## src/rtl/instruction_fetch.sv

```systemverilog
// Three-state instruction fetch unit: IDLE -> REQ -> DELIVER, with PC redirect and discard.
// Optional request watchdog: define FETCH_TIMEOUT_EN to add the timeout output and counter.
module instruction_fetch #(
  parameter logic [15:0] RESET_PC = 16'h0000,
  parameter int          PC_STEP  = 2
) (
  input  logic        clock,
  input  logic        reset_n,
  input  logic        fetch_en,
  input  logic        pc_load,
  input  logic [15:0] pc_next,
  output logic        mem_req,
  output logic [15:0] mem_addr,
  input  logic        mem_ready,
  input  logic [15:0] mem_data,
  output logic [15:0] IR_in,
  output logic        IRWrite,
  output logic [15:0] pc,
  output logic        busy
`ifdef FETCH_TIMEOUT_EN
  ,
  output logic        timeout
`endif
);

  localparam logic [1:0] IDLE    = 2'd0;
  localparam logic [1:0] REQ     = 2'd1;
  localparam logic [1:0] DELIVER = 2'd2;

  localparam logic [15:0] STEP = 16'(PC_STEP);

  logic [1:0]  state;
  logic [1:0]  state_nxt;
  logic [15:0] pc_nxt;
  logic [15:0] ir_nxt;
  logic        discard;
  logic        discard_nxt;

`ifdef FETCH_TIMEOUT_EN
  logic [3:0]  wdog;
  logic [3:0]  wdog_nxt;
  logic        timeout_nxt;
`endif

  always_comb begin
    state_nxt   = state;
    pc_nxt      = pc;
    ir_nxt      = IR_in;
    discard_nxt = discard;

    case (state)
      IDLE: begin
        // A redirect in IDLE wins over starting a new fetch.
        if (pc_load) begin
          pc_nxt = pc_next;
        end else if (fetch_en) begin
          state_nxt   = REQ;
          discard_nxt = 1'b0;
        end
      end

      REQ: begin
        if (mem_ready) begin
          if (pc_load) begin
            pc_nxt = pc_next;
          end
          // The word belongs to the old PC once any redirect has been seen.
          if (pc_load || discard) begin
            state_nxt = IDLE;
          end else begin
            ir_nxt    = mem_data;
            state_nxt = DELIVER;
          end
          discard_nxt = 1'b0;
        end else if (pc_load) begin
          pc_nxt      = pc_next;
          discard_nxt = 1'b1;
        end
      end

      DELIVER: begin
        pc_nxt    = pc_load ? pc_next : pc + STEP;
        state_nxt = IDLE;
      end

      default: begin
        state_nxt   = IDLE;
        discard_nxt = 1'b0;
      end
    endcase

`ifdef FETCH_TIMEOUT_EN
    wdog_nxt    = wdog;
    timeout_nxt = timeout;
    if (state == IDLE && !pc_load && fetch_en) begin
      wdog_nxt = 4'd0;
    end
    // The fifteenth unanswered REQ cycle abandons the request.
    if (state == REQ && !mem_ready) begin
      wdog_nxt = wdog + 4'd1;
      if (wdog == 4'd14) begin
        timeout_nxt = 1'b1;
        state_nxt   = IDLE;
        discard_nxt = 1'b0;
      end
    end
`endif
  end

  always_ff @(posedge clock or negedge reset_n) begin
    if (!reset_n) begin
      state   <= IDLE;
      pc      <= RESET_PC;
      IR_in   <= 16'h0000;
      discard <= 1'b0;
    end else begin
      state   <= state_nxt;
      pc      <= pc_nxt;
      IR_in   <= ir_nxt;
      discard <= discard_nxt;
    end
  end

`ifdef FETCH_TIMEOUT_EN
  always_ff @(posedge clock or negedge reset_n) begin
    if (!reset_n) begin
      wdog    <= 4'd0;
      timeout <= 1'b0;
    end else begin
      wdog    <= wdog_nxt;
      timeout <= timeout_nxt;
    end
  end
`endif

  // Outputs decode directly from state so reset clears them without waiting for a clock.
  assign mem_req  = (state == REQ);
  assign mem_addr = pc;
  assign IRWrite  = (state == DELIVER);
  assign busy     = (state != IDLE);

endmodule

```

## config.mk

```make
export PLATFORM = asap7
export DESIGN_NAME = instruction_fetch
export DESIGN_NICKNAME = d
export VERILOG_FILES = /design/src/rtl/instruction_fetch.sv
export SDC_FILE = /design/constraint.sdc
export NUM_CORES = 1
export LEC_CHECK = 0
export ABC_AREA = 0
export BUFFER_PORTS_ARGS = -buffer_cell BUFx4_ASAP7_75t_R
export CELL_PAD_IN_SITES_DETAIL_PLACEMENT = 1
export CELL_PAD_IN_SITES_GLOBAL_PLACEMENT = 2
export CORE_MARGIN = 1
export CORE_UTILIZATION = 33
export CORNER = TC
export DETAILED_ROUTE_END_ITERATION = 10
export PLACE_DENSITY_LB_ADDON = 0.1
export SLEW_MARGIN = 30
export SYNTH_ARGS = -nofsm -noshare
export SYNTH_HDL_FRONTEND = slang
export SYNTH_SLANG_ARGS = --single-unit
export TNS_END_PERCENT = 50
```

## constraint.sdc

```tcl
# times in ps, capacitances in fF
create_clock -name clock -period 775 [get_ports clock]
set_input_delay 0 -clock clock [delete_from_list [all_inputs] [get_ports clock]]
set_output_delay 0 -clock clock [all_outputs]
set_load 1 [all_outputs]
```

==> results of run 1 <==
==> cell families (layout without fill, tap and decap cells) <==
group / after synthesis / count (layout) / synth area share
AOI/OAI and AO/OA: 63 / 63 / 0.230
and+or+nand+nor: 66 / 66 / 0.201
other: 1 / 35 / 0.00147
buffers and inverters: 64 / 208 / 0.122
DFF: 35 / 35 / 0.446
==> power by group <==
group	leakage [nW]	internal (mW)	switching [mW]
sequential	6.13	0.0766	0.0146
combinational	27.9	0.0894	0.0535
clock	0.819	0.0138	0.0191
==> worst max path at each step <==
| stage | endpoint | cells past startpoint | slack [ps] |
|---|---|---|---|
| after global routing | IR_in[13] | 5 | 387 |
| final | IR_in[13] | 5 | 404 |
| after detailed placement | IR_in[5] | 4 | 422 |
| after CTS | IR_in[2] | 5 | 403 |
| after floorplan | mem_addr[15] | 5 | 496 |
| after global placement | IR_in[3] | 4 | 429 |
==> through the flow <==
| step | instance area [um^2] | utilization | setup WS [ps] |
|---|---|---|---|
| 6_report | 46.3 | 0.534 | 404 |
| 5_1_grt | 46.3 | 0.534 | 387 |
| 3_3_place_gp | 40.2 | 0.464 | 429 |
| 3_5_place_dp | 40.2 | 0.464 | 422 |
| 2_1_floorplan | 31.2 | - | 496 |
| 4_1_cts | 46.1 | 0.532 | 403 |
==> routing by layer <==
layer	vias up	track usage
M1	1063	-
M2	1482	0.146
M3	137	0.150
M4	47	0.0290
M5	0	0.0294
M6	0	0
M7	-	0
==> final cells by class <==
type                    instances  area [um^2]  share of cell area
inverters                      39         1.72              0.0371
tie cells                      35         1.53              0.0330
well taps                      68         1.98              0.0428
repair buffers                161         14.3               0.308
multi-input cells             129         12.8               0.277
flip-flops and latches         35         13.3               0.286
clock buffers                   7        0.642              0.0138
clock inverters                 1       0.0875             0.00189
==> critical path: stages, from the launching register on <==
cell and delay (ps):
DFFASRHQNx1 112, INVx1 39, OR5x1 92, INVx2 60
AO21x1 31, BUFx2 18
==> registers in the layout, summed over array words and instances (netlist names) <==
signal	flops
IR_in	16
discard	1
mem_addr	16
state	2
==> synthesized netlist by cell type, types with 2 or more instances <==
cell type,number,area [um^2]
INVx1,38,1.66
DFFASRHQNx1,35,13.3
AO21x1,28,2.45
BUFx2,24,1.75
AND2x2,20,1.75
OR3x1,16,1.40
OAI21x1,8,0.933
OR2x2,8,0.700
OA211x2,7,0.816
AOI22x1,6,0.875
NAND2x1,5,0.437
NOR2x1,5,0.437
AOI21x1,4,0.467
OA21x2,4,0.408
AND3x1,3,0.262
OR4x1,3,0.306
OR5x1,3,0.350
OAI22x1,2,0.292
==> key figures, run 1 <==
Die
  – Die Width: 11.5 um
  – Top Ports: 88
  – Initial Utilization: 0.343
  – Core area: 86.8 um^2
  – Vert. Die Dim: 11.5 um
  – Rows: 34
  – DIE AREA: 132 um^2

Run
  – MaxCap Viol Count: 0

Synthesis
  – Seq/Total Area, Yosys: 0.446
  – Ys async rst share: 1.00
  – Post-Syn Area: 29.8 um^2
  – Top_reg_cell synth: DFFASRHQNx1
  – Seq cells post-synth: 35
  – Avg Cell Area, Syn: 0.130 um^2
  – Ys Warns: 1
  – Syn Inst Count: 229
  – Number of library cell types mapped by synthesis: 28

Setup path
  – CP Capture Type: register
  – Critical path launch point type: register
  – Crit Reg-Reg Endpoint: IR_in[13]
  – Worst reg2reg path depth: 5
  – Critical path start-end classification: reg -> reg
  – Worst EP required: 814 ps
  – CP Launch Point: state[1]
  – Worst r2r src: state[1]
  – Crit path arrival time: 409 ps
  – Worst-path fanout max: 17
  – R2R Setup Slk: 404 ps

Min path
  – Hold depth: 4
  – Hold wc startpoint: mem_data[9]
  – Worst hold path type: in -> reg
  – Hold EP: IR_in[9]

Final layout
  – Commonest non-fill, non-tap cell in the layout: BUFx4
  – Non-Filler Instances: 475
  – Share of layout cells above drive strength 1: 0.523
  – Most frequent cells in the layout: 87 x BUFx4, 80 x BUFx2, 38 x INVx1
  – Final nets: 443
  – Area delta synth->final: 55.7%
  – Antenna fix cells: 0
  – Fill count: 652

CTS
  – CTS Buffer Depth: 2
  – H-tree depth: 2
  – TritonCTS clock tree: done
  – Clk slew on worst S/H paths: 36 ps
  – Clock latency on the worst-skew pair: 53 ps
  – Clock sinks: 35
  – CTS Hold Buffers Added: 71
  – Total CTS buffers: 5
  – CTS root buf: BUFx2
  – Postcts setup bufs: 0
  – Post-CTS sizing: 0

Drt
  – Detail Route Antenna Nets: 0
  – WL final: 777 um
  – DR WL M4: 64 um
  – M2 wire length: 280 um
  – Top layer in use: M5
  – Routed length per instance: 1.64 um
  – Pre-antenna DRT Iters: 2
  – M3 routed WL: 389 um
  – Drt drc: 0
  – Via density: 5.75
  – Via Count: 2729
  – Drt initial violations: 54

Placement
  – Dpl hpwl: 528 um
  – Port buffer count: 87
  – Routability cong.: 0.517
  – Dpl cells: 393

Pwr
  – Static leakage: 34.8 nW
  – Power, Total: 267 uW
  – VDD IR max: 1.17 mV
  – PwrDens: 5760 nW/um^2

Timing
  – Worst-Margin Slew: 163 ps
  – RSZ-0062 raised after global routing: false
  – Fin. Hold Viols: 0
  – Worst hold slack: 2.20 ps
  – Setup Viol. Count Final: 0
  – Setup_tns: 0 ps
  – Final count of pins violating max slew: 0
  – Worst Skew: 4.04 ps
  – Slew margin rel.: 0.490
  – Final period utilization: 0.478
  – Min cycle time layout: 371 ps
  – FMAX: 2700 MHz

GRT
  – Largest net degree at the start of global routing: 36
  – Congestion Overflow GR: 0
  – Number of global-route vias before repair: 2833
  – Total GRT Usage: 0.0724
  – First-pass GRT wire length: 1270 um

Outcome
  – Status: finished, final reports clean
(Power assumes the default switching activity.)
==> run 2: changes to the inputs <==
--- a/config.mk
+++ b/config.mk
@@ -10,7 +10,7 @@
 export CELL_PAD_IN_SITES_DETAIL_PLACEMENT = 1
 export CELL_PAD_IN_SITES_GLOBAL_PLACEMENT = 2
 export CORE_MARGIN = 1
-export CORE_UTILIZATION = 33
+export CORE_UTILIZATION = 31
 export CORNER = TC
 export DETAILED_ROUTE_END_ITERATION = 10
 export PLACE_DENSITY_LB_ADDON = 0.1
==> constraint.sdc (replaced) <==
# times in ps, capacitances in fF
create_clock -name clock -period 380 [get_ports clock]
set_input_delay 0 -clock clock [delete_from_list [all_inputs] [get_ports clock]]
set_output_delay 0 -clock clock [all_outputs]
set_load 1 [all_outputs]
==> run 2 against run 1 <==
Net effect:
- utilization is 3.8 points lower
- critical path depth shrank 1
- sequential power up 100%
==> key figures, run 2 (same netlist as run 1, synthesis figures left out) <==
Outcome
  – Status: finished, final reports clean

Timing
  – FMAX: 3200 MHz
  – Final worst setup slack: 67.7 ps
  – Final period utilization: 0.822
  – Final count of pins violating max slew: 0
  – RSZ-0062 raised after global routing: false
  – Min cycle time layout: 312 ps
  – Worst Skew: 4.06 ps
  – Slew margin rel.: 0.501
  – Worst-Margin Slew: 160 ps
  – Setup Viol. Count Final: 0
  – Setup_tns: 0 ps
  – Fin. Hold Viols: 0

Drt
  – WL final: 770 um
  – Via Count: 2621
  – Drt initial violations: 20
  – Routed length per instance: 1.66 um
  – M2 wire length: 281 um
  – DR WL M4: 80 um
  – M3 routed WL: 365 um
  – Via density: 5.65
  – Drt drc: 0
  – Detail Route Antenna Nets: 0
  – Pre-antenna DRT Iters: 2

Setup path
  – Critical path start-end classification: reg -> reg
  – Slowest-stage cell, CP: DFFASRHQNx1
  – Crit-path max cell delay: 85 ps
  – WP buf/inv: 0
  – CP Capture Type: register
  – Worst EP required: 428 ps
  – Worst path cell trace: OR5x1 -> OR4x2 -> OR4x1 -> OA211x2
  – Crit path max-delay family: simple AND/OR/NAND/NOR gates
  – Worst-path fanout max: 10
  – Crit path arrival time: 360 ps
  – Critical path launch point type: register

GRT
  – Total GRT Usage: 0.0696
  – Largest net degree at the start of global routing: 36
  – First-pass GRT wire length: 1260 um
  – Congestion Overflow GR: 0
  – Number of global-route vias before repair: 2793

CTS
  – Total CTS buffers: 5
  – Postcts setup bufs: 0
  – Clock latency on the worst-skew pair: 52 ps
  – Clk slew on worst S/H paths: 33 ps
  – Clock sinks: 35
  – TritonCTS clock tree: done
  – CTS Buffer Depth: 2
  – CTS root buf: BUFx2
  – H-tree depth: 2

Die
  – DIE AREA: 139 um^2
  – Rows: 35
  – Die Width: 11.8 um
  – Top Ports: 88
  – Initial Utilization: 0.324
  – Vert. Die Dim: 11.8 um
  – Core area: 91.9 um^2

Pwr
  – Static leakage: 34.2 nW
  – Power, Total: 526 uW
  – VDD IR max: 2.32 mV
  – PwrDens: 11600 nW/um^2

Placement
  – Port buffer count: 87
  – Dpl cells: 397
  – Pre-CTS setup slack: 76.7 ps
  – Dpl hpwl: 549 um
  – Routability cong.: 0.527

Final layout
  – Antenna fix cells: 0
  – Commonest non-fill, non-tap cell in the layout: BUFx4
  – Non-Filler Instances: 464
  – Share of layout cells above drive strength 1: 0.508
  – Area delta synth->final: 53.1%
  – Final nets: 431
  – Fill count: 681
  – Most frequent cells in the layout: 87 x BUFx4, 65 x BUFx2, 38 x INVx1
  – Final Util: 0.496

Min path
  – Worst hold path type: in -> reg

Run
  – MaxCap Viol Count: 0
-- run 2: cell count changes in the layout (fill, tap and decap cells not counted) --
cell	before	now
BUFx8	0	1
INVx4	1	0
BUFx2	80	65
BUFx3	0	2
-- run 2: path summary, 6_finish.rpt --
kind	start	endpoint	slack, ps	cells after the start
min	mem_ready	state[0]	3	4
min in group asynchronous	reset_n	IR_in[8]	10	3
max	mem_addr[1]	mem_addr[15]	68	4
max reg2reg	mem_addr[1]	mem_addr[15]	68	4
max in group asynchronous	reset_n	mem_addr[8]	337	3
min reg2reg	mem_addr[5]	mem_addr[5]	64	1
-- run 2: report_power, final --
| part | leakage [nW] | internal, mW | switching [mW] | total [mW] |
|---|---|---|---|---|
| registers | 6.13 | 0.156 | 0.0284 | 0.185 |
| clock network | 0.887 | 0.0332 | 0.0364 | 0.0696 |
| logic | 27.2 | 0.168 | 0.104 | 0.272 |
-- run 2: metrics by stage --
stage | area, um^2 | hold slack [ps]
floorplan | 31.2 | -21.2
global placement | 40.4 | 20.9
detailed placement | 40.4 | 21.1
CTS | 45.5 | 0.411
global route | 45.6 | 0.143
finish | 45.6 | 2.62
-- run 2: cell type report --
| class | instances | area, um^2 | share of cell area |
|---|---|---|---|
| inverters | 39 | 1.72 | 0.0378 |
| multi-input cells | 129 | 12.8 | 0.282 |
| tie cells | 35 | 1.53 | 0.0336 |
| clock buffers | 7 | 0.744 | 0.0163 |
| flip-flops and latches | 35 | 13.3 | 0.291 |
| repair buffers | 149 | 13.4 | 0.295 |
| well taps | 70 | 2.04 | 0.0448 |
-- run 2: timing repair --
item	CTS	global route
hold endpoints to repair	65	1
hold buffers	59	1
endpoints found under the setup margin	0	0
resized for setup	0	0
-- run 2: routing by layer --
layer | track usage | up-vias | part of all wire
M1 | - | 1038 | -
M2 | 0.136 | 1401 | 0.36
M3 | 0.143 | 138 | 0.47
M4 | 0.0366 | 44 | 0.10
M5 | 0.0262 | 0 | 0.056
M6 | 0 | 0 | 0
M7 | 0 | - | 0
-- run 2: worst min-delay path, stage by stage --
cell,delay (ps)
BUFx2,13
BUFx4,22
INVx1,8
OA211x2,30
==> run 3: changes to the inputs <==
--- a/config.mk
+++ b/config.mk
@@ -5,7 +5,7 @@
 export SDC_FILE = /design/constraint.sdc
 export NUM_CORES = 1
 export LEC_CHECK = 0
-export ABC_AREA = 0
+export ABC_AREA = 1
 export BUFFER_PORTS_ARGS = -buffer_cell BUFx4_ASAP7_75t_R
 export CELL_PAD_IN_SITES_DETAIL_PLACEMENT = 1
 export CELL_PAD_IN_SITES_GLOBAL_PLACEMENT = 2
==> constraint.sdc (replaced) <==
# times in ps, capacitances in fF
create_clock -name clock -period 310 [get_ports clock]
set_input_delay 0 -clock clock [delete_from_list [all_inputs] [get_ports clock]]
set_output_delay 0 -clock clock [all_outputs]
set_load 1 [all_outputs]
==> run 3 against run 2 <==
Net effect:
- combinational power shrank 12%
- flip-flop and latch count unchanged
- critical path depth is 2 higher
==> key figures, run 3 <==
Timing
  – Final count of pins violating max slew: 0
  – Worst hold slack: 3.76 ps
  – Setup_tns: 0 ps
  – Final worst setup slack: 18.2 ps
  – RSZ-0062 raised after global routing: false
  – Slew margin rel.: 0.488
  – Fin. Hold Viols: 0
  – Setup Viol. Count Final: 0
  – Worst-Margin Slew: 164 ps
  – Worst Skew: 5.58 ps
  – FMAX: 3430 MHz
  – Min cycle time layout: 292 ps
  – Final period utilization: 0.941

Placement
  – Dpl hpwl: 613 um
  – Routability cong.: 0.519
  – Placed instance area: 43.9 um^2
  – Pre-CTS setup slack: 40.0 ps
  – Port buffer count: 87

Synthesis
  – Cell taking the most area after synthesis: DFFASRHQNx1
  – Synth area leaders: DFFASRHQNx1 40%, NAND2x1 7.2%, OAI21x1 7.1%
  – Ys async rst share: 1.00
  – Commonest cells in the netlist: 43 x INVx1, 35 x DFFASRHQNx1, 27 x NAND2x1
  – Top_reg_cell synth: DFFASRHQNx1
  – Syn Inst Count: 260
  – Post-Syn Area: 32.9 um^2
  – Seq/Total Area, Yosys: 0.403
  – Seq cells post-synth: 35
  – Yosys top cell area share: 0.403
  – Avg Cell Area, Syn: 0.127 um^2
  – Number of library cell types mapped by synthesis: 27
  – Ys Warns: 1
  – Top-count cell post-synth: INVx1

Pwr
  – VDD IR max: 2.79 mV
  – Static leakage: 38.5 nW
  – PwrDens: 10200 nW/um^2

Setup path
  – Critical path launch point type: register
  – Worst-path fanout max: 9
  – Crit path arrival time: 328 ps
  – CP Capture Type: register
  – Worst EP required: 346 ps
  – Critical path start-end classification: reg -> reg
  – Worst reg2reg path depth: 6

Drt
  – M3 routed WL: 414 um
  – Routed length per instance: 1.63 um
  – DR WL M4: 77 um
  – Detail Route Antenna Nets: 0
  – Drt drc: 0
  – Via density: 5.45
  – M2 wire length: 309 um
  – WL final: 849 um
  – Pre-antenna DRT Iters: 2
  – Top layer in use: M5
  – Via Count: 2841
  – Drt initial violations: 17

GRT
  – Total GRT Usage: 0.0709
  – First-pass GRT wire length: 1380 um
  – Number of global-route vias before repair: 3011
  – Largest net degree at the start of global routing: 36
  – Congestion Overflow GR: 0

Final layout
  – Antenna fix cells: 0
  – Most frequent cells in the layout: 87 x BUFx4, 83 x BUFx2, 43 x INVx1
  – Final nets: 483
  – Share of layout cells above drive strength 1: 0.479
  – Design Area, Final: 50.3 um^2
  – Area delta synth->final: 52.9%
  – Commonest non-fill, non-tap cell in the layout: BUFx4

CTS
  – CTS root buf: BUFx2
  – TritonCTS clock tree: done
  – CTS Buffer Depth: 2
  – Clk slew on worst S/H paths: 37 ps
  – H-tree depth: 2
  – Postcts setup bufs: 0
  – Total CTS buffers: 5
  – Clock sinks: 35
  – Clock latency on the worst-skew pair: 53 ps

Die
  – Top Ports: 88
  – Vert. Die Dim: 12.3 um
  – Initial Utilization: 0.321
  – Core area: 102 um^2
  – DIE AREA: 151 um^2
  – Rows: 37
  – Die Width: 12.3 um

Run
  – MaxCap Viol Count: 0

Min path
  – Hold depth: 5
  – Worst hold path type: in -> reg

Outcome
  – Status: finished, final reports clean
run 3: layout make-up:
type | count | area (um^2)
fill | 757 | 52.2
tap | 74 | 2.16
multi-input combinational | 154 | 15.5
tie | 35 | 1.53
inverter | 45 | 2.03
clock buffer | 8 | 0.787
timing repair buffer | 170 | 15.1
sequential | 35 | 13.3
run 3: cell families (layout without fill, tap and decap cells):
family	after synthesis	count (layout)	share of synthesized area
other cells	1	35	0.00133
simple gates	87	87	0.249
buf+inv	70	223	0.125
flops	35	35	0.403
compound gates	67	67	0.221
run 3: final timing paths:
check	start	end	slack, ps
max	state[0]	IR_in[8]	18
min	pc_next[13]	mem_addr[13]	4
max reg2reg	state[0]	IR_in[8]	18
min reg2reg	mem_addr[6]	mem_addr[6]	67
max in group asynchronous	reset_n	mem_addr[0]	266
min in group asynchronous	reset_n	IR_in[6]	7
run 3: stage by stage:
stage,total power [mW],utilization,cells
after floorplan,0.318,-,294
after global placement,0.414,0.429,436
after detailed placement,0.415,0.429,436
after CTS,0.518,0.489,518
after global routing,0.534,0.491,521
final,0.514,0.491,521
run 3: where the power goes:
| part | switching (mW) | internal [mW] | total (mW) |
|---|---|---|---|
| Clock | 0.0470 | 0.0411 | 0.0882 |
| Combinational | 0.102 | 0.137 | 0.239 |
| Sequential | 0.0220 | 0.165 | 0.187 |
run 3: per-layer routing:
metal,vias up,global-route usage
M7,-,0
M4,52,0.0322
M3,142,0.149
M5,0,0.0289
M2,1504,0.137
M1,1143,-
M6,0,0
run 3: worst max-delay path, cell delays in order, from the launching register on:
cell and delay (ps):
DFFASRHQNx1 86, INVx1 28, AND3x1 63, BUFx6f 35, AND3x1 25, BUFx2 18
AO21x1 14
run 3: timing repair:
item / CTS / global route
hold buffers: 74 / 3
endpoints found under the hold margin: 68 / 6
resized for setup: 0 / 0
endpoints found under the setup margin: 0 / 0
